--- src/rtl/pcm_fifo.sv ---
// pcm_fifo: CPU-fed 16x24 PCM sample FIFO popped once per I2S frame, with status and low-water irq
module pcm_fifo #(
  parameter int CLK = 3579545,
  parameter int FS  = 96000
) (
  input  logic        clk,
  input  logic        reset,
  input  logic        cs,
  input  logic        we,
  input  logic [1:0]  addr,
  input  logic [7:0]  din,
  output logic [7:0]  dout,
  output logic [23:0] sound_out,
  output logic        irq
);
  localparam int I2S_DIV = (CLK + 128 * FS - 1) / (128 * FS);
  localparam int SAMPLE_DIV = 128 * I2S_DIV;
  localparam int DW = $clog2(SAMPLE_DIV);
  localparam logic [DW-1:0] RELOAD = DW'(SAMPLE_DIV - 1);
  logic [23:0] mem [16];
  logic [3:0] wp, rp;
  logic [4:0] count, count_next;
  logic [7:0] low_b, mid_b;
  logic enable, irq_en, underflow, overflow;
  logic [DW-1:0] div;
  logic wr, push, ctl, flush, clr, tick, pop, accept, under_set, over_set, en_next, ie_next;
  logic full, empty, low;
  // Decode register writes, the frame tick and the FIFO push/pop decisions
  always_comb begin
    wr = cs & we;
    push = wr & (addr == 2'd2);
    ctl = wr & (addr == 2'd3);
    flush = ctl & din[2];
    clr = ctl & din[1];
    en_next = ctl ? din[0] : enable;
    ie_next = ctl ? din[3] : irq_en;
    tick = enable & (div == '0);
    pop = tick & en_next & ~flush & (count != 5'd0);
    under_set = tick & en_next & ~flush & (count == 5'd0);
    accept = push & ((count != 5'd16) | pop);
    over_set = push & (count == 5'd16) & ~pop;
    count_next = flush ? 5'd0 : count + 5'(accept) - 5'(pop);
    full = count == 5'd16;
    empty = count == 5'd0;
    low = count <= 5'd8;
    dout = addr == 2'd0 ? {3'b0, count} :
           addr == 2'd1 ? {enable, 2'b0, overflow, underflow, low, full, empty} :
           addr == 2'd2 ? sound_out[23:16] : {4'b0, irq_en, 3'b0};
  end
  // Sample storage; the old head is read before a same-cycle write can land
  always_ff @(posedge clk)
    if (accept) mem[wp] <= {din, mid_b, low_b};
  // Control state, pointers, frame divider, output sample and interrupt
  always_ff @(posedge clk)
    if (reset) begin
      wp <= '0;
      rp <= '0;
      count <= '0;
      low_b <= '0;
      mid_b <= '0;
      enable <= 1'b0;
      irq_en <= 1'b0;
      underflow <= 1'b0;
      overflow <= 1'b0;
      div <= RELOAD;
      sound_out <= '0;
      irq <= 1'b0;
    end else begin
      wp <= flush ? 4'd0 : wp + 4'(accept);
      rp <= flush ? 4'd0 : rp + 4'(pop);
      count <= count_next;
      if (wr && addr == 2'd0) low_b <= din;
      if (wr && addr == 2'd1) mid_b <= din;
      enable <= en_next;
      irq_en <= ie_next;
      underflow <= under_set | (underflow & ~clr);
      overflow <= over_set | (overflow & ~clr);
      div <= (!enable || div == '0) ? RELOAD : div - DW'(1);
      sound_out <= !en_next ? 24'd0 : pop ? mem[rp] : sound_out;
      irq <= ie_next & en_next & (count_next <= 5'd8);
    end
endmodule

--- config.mk ---
export PLATFORM = asap7
export DESIGN_NAME = pcm_fifo
export DESIGN_NICKNAME = d
export VERILOG_FILES = /design/src/rtl/pcm_fifo.sv
export SDC_FILE = /design/constraint.sdc
export NUM_CORES = 1
export LEC_CHECK = 0
export BUFFER_PORTS_ARGS = -buffer_cell BUFx2_ASAP7_75t_R
export CELL_PAD_IN_SITES_DETAIL_PLACEMENT = 1
export CELL_PAD_IN_SITES_GLOBAL_PLACEMENT = 1
export CORE_ASPECT_RATIO = 1.75
export CORE_MARGIN = 2
export CORE_UTILIZATION = 50
export CORNER = WC
export CTS_CLUSTER_DIAMETER = 40
export CTS_CLUSTER_SIZE = 12
export DETAILED_ROUTE_END_ITERATION = 8
export HOLD_SLACK_MARGIN = 10.0
export PLACE_DENSITY = 0.86
export SYNTH_ARGS = -nofsm -noshare
export SYNTH_HDL_FRONTEND = slang
export SYNTH_SLANG_ARGS = --single-unit
--- constraint.sdc ---
# times in ps, capacitances in fF
create_clock -name clk -period 756 [get_ports clk]
set_input_delay 75.6 -clock clk [delete_from_list [all_inputs] [get_ports clk]]
set_output_delay 75.6 -clock clk [all_outputs]
set_load 2 [all_outputs]
==> Yosys cells after proc, flatten, opt, wreduce, memory -nomap -nowiden <==
Memories as Yosys holds them, arrays and structs flattened. A register that Yosys moved wholly into a read port is not among the register bits.
Index checks and enable logic that the tools add are counted.
Widths: inputs -> output; s select.
{ "totals": {"output_inout_bits": 33, "mem_bits_rw": 384, "wordCells": 67, "input_bits": 14, "memories": 1, "reg_bits": 41} }
{ "classes": {"order_cmp": 2, "eq_ne": 5, "muxes": 8, "add_sub_neg": 5, "bitwise_logic": 24, "reduce_logical": 11} }
{ "mem_list": {"columns": ["name", "words", "word_bits", "rd", "rd_clocked_by_memory_dff", "wr", "line", "text"], "rows": [
  ["mem", 16, 24, 1, 1, 1, "20", "logic [23:0] mem [16];"]
]} }
{ "ops": {"columns": ["operator", "n"], "rows": [
  ["$mux 8", 3],
  ["$and 1x1->1", 17],
  ["$le 5x4->1 const B", 2],
  ["$add 4x1->4", 2],
  ["$logic_not 7->1", 1],
  ["$sub 7x1->7 const B", 1],
  ["$reduce_or 2->1", 3],
  ["$add 5x1->5", 1],
  ["$eq 5x5->1 const B", 1],
  ["$logic_not 5->1", 1],
  ["$mux 5", 1],
  ["$ne 5x5->1 const B", 1],
  ["$reduce_bool 5->1", 1],
  ["$sub 5x1->5", 1],
  ["$eq 2x2->1 const B", 2],
  ["$mux 1", 4],
  ["$not 1->1", 4],
  ["$or 1x1->1", 3],
  ["$eq 2x1->1 const B", 1],
  ["$logic_and 1x1->1", 2],
  ["$logic_not 2->1", 1],
  ["$logic_not 1->1", 1],
  ["$logic_or 1x1->1", 1]
]} }

==> Depth between registers and ports, before layout <==
Gate-level depths: netlist of the first run.
{ "logic_depth": {"ltp_word": 13, "mapped_depth": 14} }

==> Least setup slack after synthesis of the first run <==
No wires, ideal clock.
{ "synth_path": {"path_type": "register to register", "startpoint": "reg count[2]", "endpoint": "reg irq", "synth_period_minus_slack_ps": 661.7, "path_slack_ps": 94.3, "stages_incl_launch_ff": 15, "setup_time_ps": 8.2, "n_path_buf": 2, "t_arrival_ps": 653.4, "cell_sequence": "DFFHQNx1 -> BUFx6f -> AND5x1 -> OR5x2 -> OA21x2 -> AO21x1 -> NAND2x1 -> FAx1 -> INVx1 -> AND4x1 -> NOR2x1 -> XNOR2x2 -> AO32x1 -> OA211x2 -> BUFx3"} }
{ "synth_via": {"elab_chain_len": 9, "elab_cells_between_ends": 10} }
{ "synth_lines": {"columns": ["element", "line", "text"], "rows": [
  ["start: declaration", "22", "logic [4:0] count, count_next;"],
  ["start signal: assignment", "71", "count <= count_next;"],
  ["$reduce_bool 5->1", "38", "pop = tick & en_next & ~flush & (count != 5'd0);"],
  ["$and 1x1->1", "38", null],
  ["$or 1x1->1", "40", "accept = push & ((count != 5'd16) | pop);"],
  ["$and 1x1->1", "40", null],
  ["$add 5x1->5", "42", "count_next = flush ? 5'd0 : count + 5'(accept) - 5'(pop);"],
  ["$sub 5x1->5 *", "42", null],
  ["$mux 5 *", "42", null],
  ["$le 5x4->1 *", "80", "irq <= ie_next & en_next & (count_next <= 5'd8);"],
  ["$and 1x1->1 *", "80", null],
  ["end signal: assignment", "80", null],
  ["end: declaration", "14", "output logic irq"]
]} }
Every way passes the cells marked *; elsewhere a longest branch is shown, timed or not.
A chain may end at the register's enable or synchronous reset.

==> Final worst setup path of the first run <==
{ "layout_path": {"startpoint": "reg count[3]", "endpoint": "reg irq"} }
Same word-level chain as after synthesis.

==> flow_summary.toml, run 1 <==
[run_status]
status = "finished, final reports clean"

[floorplanning]
die_h_um = 37.1
num_io_pins = 47
die_x_um = 22.9
design.die.area_sq_um = 851
rows = 122
core_area_sq_um = 621
start_util_pct = 50.5

[clock_tree]
cts_buffers = 43
clock_sink_count = 449
clock_path_buffers = 3
cts_setup_buffers = 0
clock_latency_ps = 136
cts_hold_buf = 3
cts_tree = "done"
cts-resized-gates = 0
htree_levels = 2
cts-root-buf = "BUFx8"
clk_pin_slew_worst_paths_ps = 18

[drt]
vias = 21300
drt_iter0_markers = 399
vias_per_cell = 7.93
drc = 0
wl_per_cell_um = 2.82
ant_nets = 0
first_pass_iters = 4
wl_um = 7590

[logic_synthesis]
synthTopCellsByArea = "DFFHQNx1 (42%), NAND2x1 (13%), OA21x2 (8.4%), OA211x2 (7.9%), BUFx2 (5.2%)"
seq_area_frac_synth_pct = 41.8
yosysUniqueCellTypes = 34
yosysTopAreaCell = "DFFHQNx1"
synth_top_cell_area_share_pct = 41.8
synthCells = 2492
avgSynthCellArea_sq_um = 0.126
yosys_warnings = 1
ys_seq_elements = 449
synth.net_count = 2507
syn_area_sq_um = 313

[timing]
grt_setup_unrepaired = "false"
hold_ws_ps = 26.0
setup-violations-final = 0
report.final.slew_viol_count = 0
finalClockSkew_ps = 14.9
max_slew_margin_pct = 11.0
tns_ps = 0
period_share_pct = 89.8
worstMarginPinSlew_ps = 285
min_period_ps = 679
hold_violations = 0
fmax_ghz = 1.47

[placement]
io_buffers = 46
gp_congestion = 0.612
hpwl_um = 5030

[worst_setup_path]
crit_type = "reg -> reg"
start_kind = "flop"
worstPathRequired_ps = 884
worst_setup_path_end_kind = "flop"
cp_max_fo = 6
cp_top_family = "simple AND/OR/NAND/NOR gates"
rrSetupSlack_ps = 77
critPathArrivalTime_ps = 807
slowest_delay_ps = 103
path_buf_inv = 1
cp_cell_sequence = "AND5x1, OR5x2, OA21x2, AO21x1, NAND2x1, FAx1, INVx1, AND4x1, NOR2x1, XNOR2x2, AO32x1, OA211x2"
critPathSlowestCell = "DFFHQNx1"

[power_and_ir_drop]
cellPowerDensity_nw_per_um2 = 3630
p_leak_uw = 4.61
p_total_uw = 1190
vdd_drop_max_mv = 2.05

[cells_and_area]
area_growth_pct = 4.55
nets = 2451
antenna_cells = 0
drive_above_1_share_pct = 34.8
final_util_pct = 52.8
num-fill-cells = 4127

[global_route]
grt_max_degree = 97
grt-ovfl-total = 0
grt_util_all_layers_pct = 10.4
grt_pass1_wl_um = 11400
grt_pass1_vias = 20600

[worst_hold_path]
hp-class = "in -> reg"

[job]
drv_cap = 0
[cells in the mapped netlist, drive strengths merged]
library cell / count
INV: 243
AND4: 9
OR4: 10
NAND2: 469
OAI22: 3
DFFHQN: 449
OA22: 1
AND5: 1
OR2: 27
OR5: 5
OA211: 212
NAND3: 1
OR3: 135
AO32: 2
AND2: 135
AO221: 1
BUF: 242
OAI21: 3
NOR3: 1
FA: 1
XNOR2: 14
AND3: 105
OA21: 257
AOI21: 138
NOR2: 11
AO21: 17
[through the flow]
step | instance area [sq um] | setup slack, ps | cells
finish | 328 | 77.4 | 2689
floorplan | 313 | 94.3 | 2492
CTS | 328 | 82.5 | 2689
global route | 328 | 62.9 | 2689
detailed placement | 313 | 85.6 | 2632
global placement | 313 | 96.4 | 2632
[power by group]
group,internal (uW),leakage (uW),switching (uW)
clock,309,0.309,208
combinational,42.2,2.96,34.2
sequential,581,1.34,9.27
[worst reg2reg max path: cells and delay by family, from the launching register on]
kind / cells / stage delay (ps)
buffers and inverters: 1 / 27
AOI/OAI and AO/OA: 4 / 183
DFF: 1 / 103
xor gates and xnor gates: 1 / 45
adders and majority gates: 1 / 52
and+or+nand+nor: 5 / 262
[cells in the final DEF (no fill, tap or decap), types with 3 or more instances in the layout]
master    netlist  layout
AND2x2        123     123
AND2x4         12      12
AND3x1        105     105
AND4x1          9       9
AO21x1         17      17
AOI21x1       138     138
BUFx16f         0      40
BUFx2         223     123
BUFx3          13      17
BUFx5           0       3
BUFx6f          4       6
BUFx8           0       5
DFFHQNx1      449     446
INVx1         242     239
INVx2           1       3
NAND2x1       468     468
NOR2x1         11      11
OA211x2       212     212
OA21x2        257     257
OAI21x1         3       3
OAI22x1         3       3
OR2x2          27      27
OR3x1         135     135
OR4x1          10      10
OR5x1           3       3
XNOR2x2        13      13
[routing by layer]
metal	wire [um]	up-vias	share of wire [%]	GRT usage, %
M2	2420	12100	32	20.3
M7	0	-	0	0
M1	-	8036	-	-
M4	580	156	7.6	1.22
M5	224	0	3.0	2.35
M6	0	0	0	0
M3	4360	1046	57	25.7
[registers in the layout, summed over array words and instances (netlist names)]
| signal | cells |
|---|---|
| rp | 4 |
| overflow | 1 |
| wp | 4 |
| underflow | 1 |
| div | 7 |
| low_b | 8 |
| irq | 1 |
| irq_en | 1 |
| count | 5 |
| mid_b | 8 |
| sound_out | 24 |
| mem | 384 |
| enable | 1 |
[cell type report]
type                    instances  area, sq um  area share, %
repair buffers                141         11.1           3.39
inverters                     243         10.7           3.27
clock inverters                 1        0.117         0.0356
multi-input cells            1558          153           46.8
well taps                     244         7.12           2.17
flip-flops and latches        449          131           40.0
clock buffers                  53         14.3           4.36
[path summary, 6_finish.rpt]
check,startpoint,endpoint,cells after the start
max,count[3]$_SDFF_PP0_,irq$_SDFF_PP0_,12
min,din[6],mem[8][22]$_DFFE_PP_,2
max reg2reg,count[3]$_SDFF_PP0_,irq$_SDFF_PP0_,12
min reg2reg,mem[8][8]$_DFFE_PP_,mem[8][8]$_DFFE_PP_,1
[kinds of logic after synthesis]
logic type	after synthesis	synth area share, %
flops	449	41.8
fa+ha+maj	1	0.0652
buf+inv	485	9.30
xor+xnor	14	0.721
compound gates	634	22.3
simple gates	909	25.8
(Power assumes the default switching activity.)
==> inputs of run 2 (changes only) <==
--- a/config.mk
+++ b/config.mk
@@ -5,18 +5,19 @@
 export SDC_FILE = /design/constraint.sdc
 export NUM_CORES = 1
 export LEC_CHECK = 0
+export ABC_CLOCK_PERIOD_IN_PS = 560
 export BUFFER_PORTS_ARGS = -buffer_cell BUFx2_ASAP7_75t_R
 export CELL_PAD_IN_SITES_DETAIL_PLACEMENT = 1
 export CELL_PAD_IN_SITES_GLOBAL_PLACEMENT = 1
 export CORE_ASPECT_RATIO = 1.75
 export CORE_MARGIN = 2
-export CORE_UTILIZATION = 50
+export CORE_UTILIZATION = 46
 export CORNER = WC
 export CTS_CLUSTER_DIAMETER = 40
 export CTS_CLUSTER_SIZE = 12
 export DETAILED_ROUTE_END_ITERATION = 8
 export HOLD_SLACK_MARGIN = 10.0
-export PLACE_DENSITY = 0.86
+export PLACE_DENSITY = 0.84
 export SYNTH_ARGS = -nofsm -noshare
 export SYNTH_HDL_FRONTEND = slang
 export SYNTH_SLANG_ARGS = --single-unit
==> constraint.sdc (replaced) <==
# times in ps, capacitances in fF
create_clock -name clk -period 560 [get_ports clk]
set_input_delay 56 -clock clk [delete_from_list [all_inputs] [get_ports clk]]
set_output_delay 56 -clock clk [all_outputs]
set_load 1 [all_outputs]
==> run 2 against run 1 <==
Net effect: the flow now finishes with violations (setup timing); power is 35% higher; register-to-register slack worse by 150 ps; clock skew is 1.7 ps lower; critical path depth stayed put; design area is 4.6% higher; core utilization is 1.9 points lower; largest cell class unchanged; hold slack better by 2.7 ps; worst setup slack worse by 150 ps; maximum frequency is 7.8% higher; flip-flop and latch count stayed put; count of clock-buffer cells in the layout stayed put.
==> flow_summary.toml, run 2 (synthesized netlist as in run 1, its figures left out) <==
[cells_and_area]
final_util_pct = 50.8
nets = 2545
final_common_cell = "NAND2x1"
largestRegisters = "mem (384), sound_out (24)"
stdcell_area_sq_um = 343
largest_reg_flops = 384
antenna_cells = 0
area_growth_pct = 9.37
drive_above_1_share_pct = 38.2
layout_common_cells = "NAND2x1 (453), DFFHQNx1 (446), OA21x2 (257)"
top_register = "mem"
final_cells = 2793

[timing]
finalWorstSetupSlack_ps = -69.6
max_slew_margin_pct = 13.9
grt_setup_unrepaired = "true"
finalClockSkew_ps = 13.3
setup-violations-final = 38
min_period_ps = 630
hold_violations = 0
worstMarginPinSlew_ps = 276
period_share_pct = 112
report.final.slew_viol_count = 0
fmax_ghz = 1.59

[drt]
first_pass_iters = 5
ant_nets = 0
vias = 21600
drt_iter0_markers = 420
wl_per_cell_um = 2.79
vias_per_cell = 7.74
drc = 0
dr_wl_m3_um = 4540
m2Wirelength_um = 2560
wl_m4_um = 524
wl_um = 7800

[worst_setup_path]
worst_setup_path_end_kind = "flop"
crit_type = "reg -> reg"
cp_max_fo = 3
critPathArrivalTime_ps = 753
worstPathRequired_ps = 683
start_kind = "flop"

[clock_tree]
clock_latency_ps = 134
clock_sink_count = 449
clock_path_buffers = 3
clk_pin_slew_worst_paths_ps = 18
cts_buffers = 43
htree_levels = 2
cts-root-buf = "BUFx8"
cts_tree = "done"

[placement]
preCtsSetupSlack_ps = -53.2
placed_cells = 2695
postPlaceCellArea_sq_um = 320
gp_congestion = 0.578
io_buffers = 46
hpwl_um = 5060

[run_status]
status = "complete, but fails checks"
failed_checks = "setup timing"

[global_route]
grt_pass1_wl_um = 11400
grt_max_degree = 67
grt-ovfl-total = 0
grt_util_all_layers_pct = 9.73
grt_pass1_vias = 20900

[floorplanning]
core_area_sq_um = 674
start_util_pct = 46.5
die_x_um = 23.7
num_io_pins = 47
design.die.area_sq_um = 914
rows = 127
die_h_um = 38.5

[worst_hold_path]
hp-class = "in -> reg"

[job]
drv_cap = 0

[power_and_ir_drop]
vdd_drop_max_mv = 2.27
p_leak_uw = 5.08
p_total_uw = 1610
cellPowerDensity_nw_per_um2 = 4690
## run 2: final timing paths
check	end	from	slack (ps)	cells past startpoint
worst max register to register	irq$_SDFF_PP0_	count[2]$_SDFF_PP0_	-70	12
worst min-delay path	mem[13][16]$_DFFE_PP_	din[0]	29	5
worst max-delay path	irq$_SDFF_PP0_	count[2]$_SDFF_PP0_	-70	12
worst min register to register	mem[8][13]$_DFFE_PP_	mem[8][13]$_DFFE_PP_	79	1
## run 2: final cells by class
class | instances | area [sq um]
clock buffer | 53 | 14.3
clock inverter | 1 | 0.117
fill | 4293 | 331
inverter | 243 | 10.7
multi-input combinational | 1559 | 155
sequential | 449 | 131
tap | 254 | 7.41
timing repair buffer | 234 | 24.0
## run 2: per-layer routing
metal | GRT usage (%) | vias up | share of wire [%]
M1 | - | 8225 | -
M2 | 19.0 | 12300 | 33
M3 | 24.2 | 954 | 58
M4 | 1.13 | 114 | 6.7
M5 | 1.74 | 2 | 2.3
M6 | 0 | 0 | 0.013
M7 | 0 | - | 0
## run 2: critical path, stage by stage (launching register included)
cell	delay, ps
DFFHQNx1	86
AND5x2	56
OR5x2	86
OA21x2	45
AO21x1	38
NAND2x1	27
FAx1	46
INVx1	24
AND4x1	52
NOR2x1	19
XNOR2x2	43
AO32x1	44
OA211x2	53
## run 2: power by group
group	internal [uW]	switching (uW)	leakage (uW)
Sequential	784	16.4	1.34
Clock	417	279	0.309
Combinational	62.0	43.5	3.43
## run 2: what timing repair did
| item | in CTS | in global routing |
|---|---|---|
| setup buffers | 3 | 19 |
| cloned | 1 | 12 |
| pin swaps | 1 | 3 |
| gates resized for setup | 11 | 82 |
| hold endpoints to repair | 62 | 0 |
| hold buffers | 10 | 0 |
| endpoints found under the setup margin | 221 | 135 |
## run 2: stage by stage
step	hold WS, ps	TNS, ps
after global placement	78.5	-316
after CTS	22.2	-76.9
final	28.7	-439
after detailed placement	79.5	-1535
after global routing	24.2	-1438
after floorplan	73.1	-85.7
==> inputs of run 3 (changes only) <==
==> constraint.sdc (replaced) <==
# times in ps, capacitances in fF
create_clock -name clk -period 560 [get_ports clk]
set_input_delay 168 -clock clk [delete_from_list [all_inputs] [get_ports clk]]
set_output_delay 168 -clock clk [all_outputs]
set_load 1 [all_outputs]
==> run 3 against run 2 <==
Net effect: flip-flop and latch count is the same; critical path depth is the same; maximum frequency shrank 1.2%; sequential power is essentially flat; global-route usage grew 0.15 points; clock power grew 2%; hold slack gained 44 ps; clock skew shrank 0.072 ps; the run still ends with setup timing unresolved; worst setup slack lost 7.7 ps; die area is the same; power grew 0.90%; critical path type unchanged; combinational power is essentially flat.
==> flow_summary.toml, run 3 (synthesized netlist as in run 1, its figures left out) <==
[run_status]
status = "complete, but fails checks"
failed_checks = "setup timing"

[clock_tree]
clk_pin_slew_worst_paths_ps = 18
clock_path_buffers = 3
cts_hold_buf = 0
cts_tree = "done"
clock_latency_ps = 136
clock_sink_count = 449
htree_levels = 2
cts-root-buf = "BUFx8"
cts_buffers = 43

[drt]
vias = 21800
wl_um = 7730
drt_iter0_markers = 478
wl_per_cell_um = 2.77
first_pass_iters = 5
ant_nets = 0
vias_per_cell = 7.79
drc = 0

[floorplanning]
design.die.area_sq_um = 914
die_h_um = 38.5
start_util_pct = 46.5
die_x_um = 23.7
core_area_sq_um = 674
rows = 127
num_io_pins = 47

[placement]
hpwl_um = 5220
io_buffers = 46
gp_congestion = 0.578
preCtsSetupSlack_ps = -127

[cells_and_area]
drive_above_1_share_pct = 37.9
nets = 2541
largest_reg_flops = 384
final_common_cell = "NAND2x1"
top_register = "mem"
antenna_cells = 0
layout_common_cells = "NAND2x1 (458), DFFHQNx1 (446), OA21x2 (257)"
largestRegisters = "mem (384), sound_out (24)"
area_growth_pct = 10.1

[timing]
fmax_ghz = 1.57
tns_ps = -308
max_slew_margin_pct = 9.37
min_period_ps = 637
report.final.slew_viol_count = 0
worstMarginPinSlew_ps = 290
setup-violations-final = 16
period_share_pct = 114
finalClockSkew_ps = 13.2
hold_ws_ps = 72.9
grt_setup_unrepaired = "true"
finalWorstSetupSlack_ps = -77.3
hold_violations = 0

[power_and_ir_drop]
p_leak_uw = 5.20
cellPowerDensity_nw_per_um2 = 4700
vdd_drop_max_mv = 2.00
p_total_uw = 1620

[worst_setup_path]
slowest_delay_ps = 89
cp_cell_sequence = "AND5x1, OR5x2, OA21x2, AO21x1, NAND2x1, FAx1, INVx1, AND4x1, NOR2x1, XNOR2x2, AO32x1, OA211x2"
worst_setup_path_end_kind = "flop"
crit_type = "reg -> reg"
critPathArrivalTime_ps = 756
cp_max_fo = 3
critPathSlowestCell = "OR5x2"
start_kind = "flop"
worstPathRequired_ps = 679

[worst_hold_path]
hp-class = "in -> reg"

[global_route]
grt_pass1_wl_um = 11500
grt_pass1_vias = 21100
grt_util_all_layers_pct = 9.88
grt-ovfl-total = 0
grt_max_degree = 58

[job]
drv_cap = 0
[run 3: area by class of cell]
cell class | count | area [sq um]
Sequential cell | 449 | 131
Clock inverter | 1 | 0.117
Fill cell | 4342 | 329
Multi-Input combinational cell | 1559 | 158
Clock buffer | 59 | 14.7
Tap cell | 254 | 7.41
Timing Repair Buffer | 230 | 23.2
Inverter | 243 | 10.7
[run 3: critical path, delay by kind of cell (launching register included)]
family | cells | cell delay [ps]
simple gates | 5 | 236
compound gates | 4 | 185
buf+inv | 1 | 27
flops | 1 | 82
fa+ha+maj | 1 | 45
xor+xnor | 1 | 44
[run 3: per-layer routing]
metal  vias up  wire length, um  global-route usage, %
M1        8223                -                      -
M2       12500             2550                   18.8
M3         905             4520                   24.9
M4         113              501                   1.34
M5           0              160                   1.77
M6           0                0                      0
M7           -                0                      0
[run 3: path summary, 6_finish.rpt]
check | startpoint | end | slack [ps] | depth (start not counted)
worst max-delay path | count[3]$_SDFF_PP0_ | irq$_SDFF_PP0_ | -77 | 12
worst min-delay path | reset | underflow$_SDFF_PP0_ | 73 | 2
worst max register to register | count[3]$_SDFF_PP0_ | irq$_SDFF_PP0_ | -77 | 12
worst min register to register | mem[8][7]$_DFFE_PP_ | mem[8][7]$_DFFE_PP_ | 79 | 1
[run 3: what timing repair did]
action	in CTS	in global routing
setup buffers	5	5
pin swaps	6	5
setup endpoints to repair	211	54
gates cloned	1	0
resized for setup	17	15
[run 3: metrics by stage]
step                      util, %  std cells  cell area (sq um)
after floorplan                 -       2492                319
after global placement       48.7       2724                328
after detailed placement     48.7       2724                328
after CTS                    51.0       2790                344
after global routing         51.2       2795                345
final                        51.2       2795                345
[run 3: power by group]
group          switching, uW  internal [uW]  leakage, uW
combinational           42.4           63.2         3.54
clock                    284            425        0.315
sequential              17.3            784         1.34
total                    344           1270         5.20
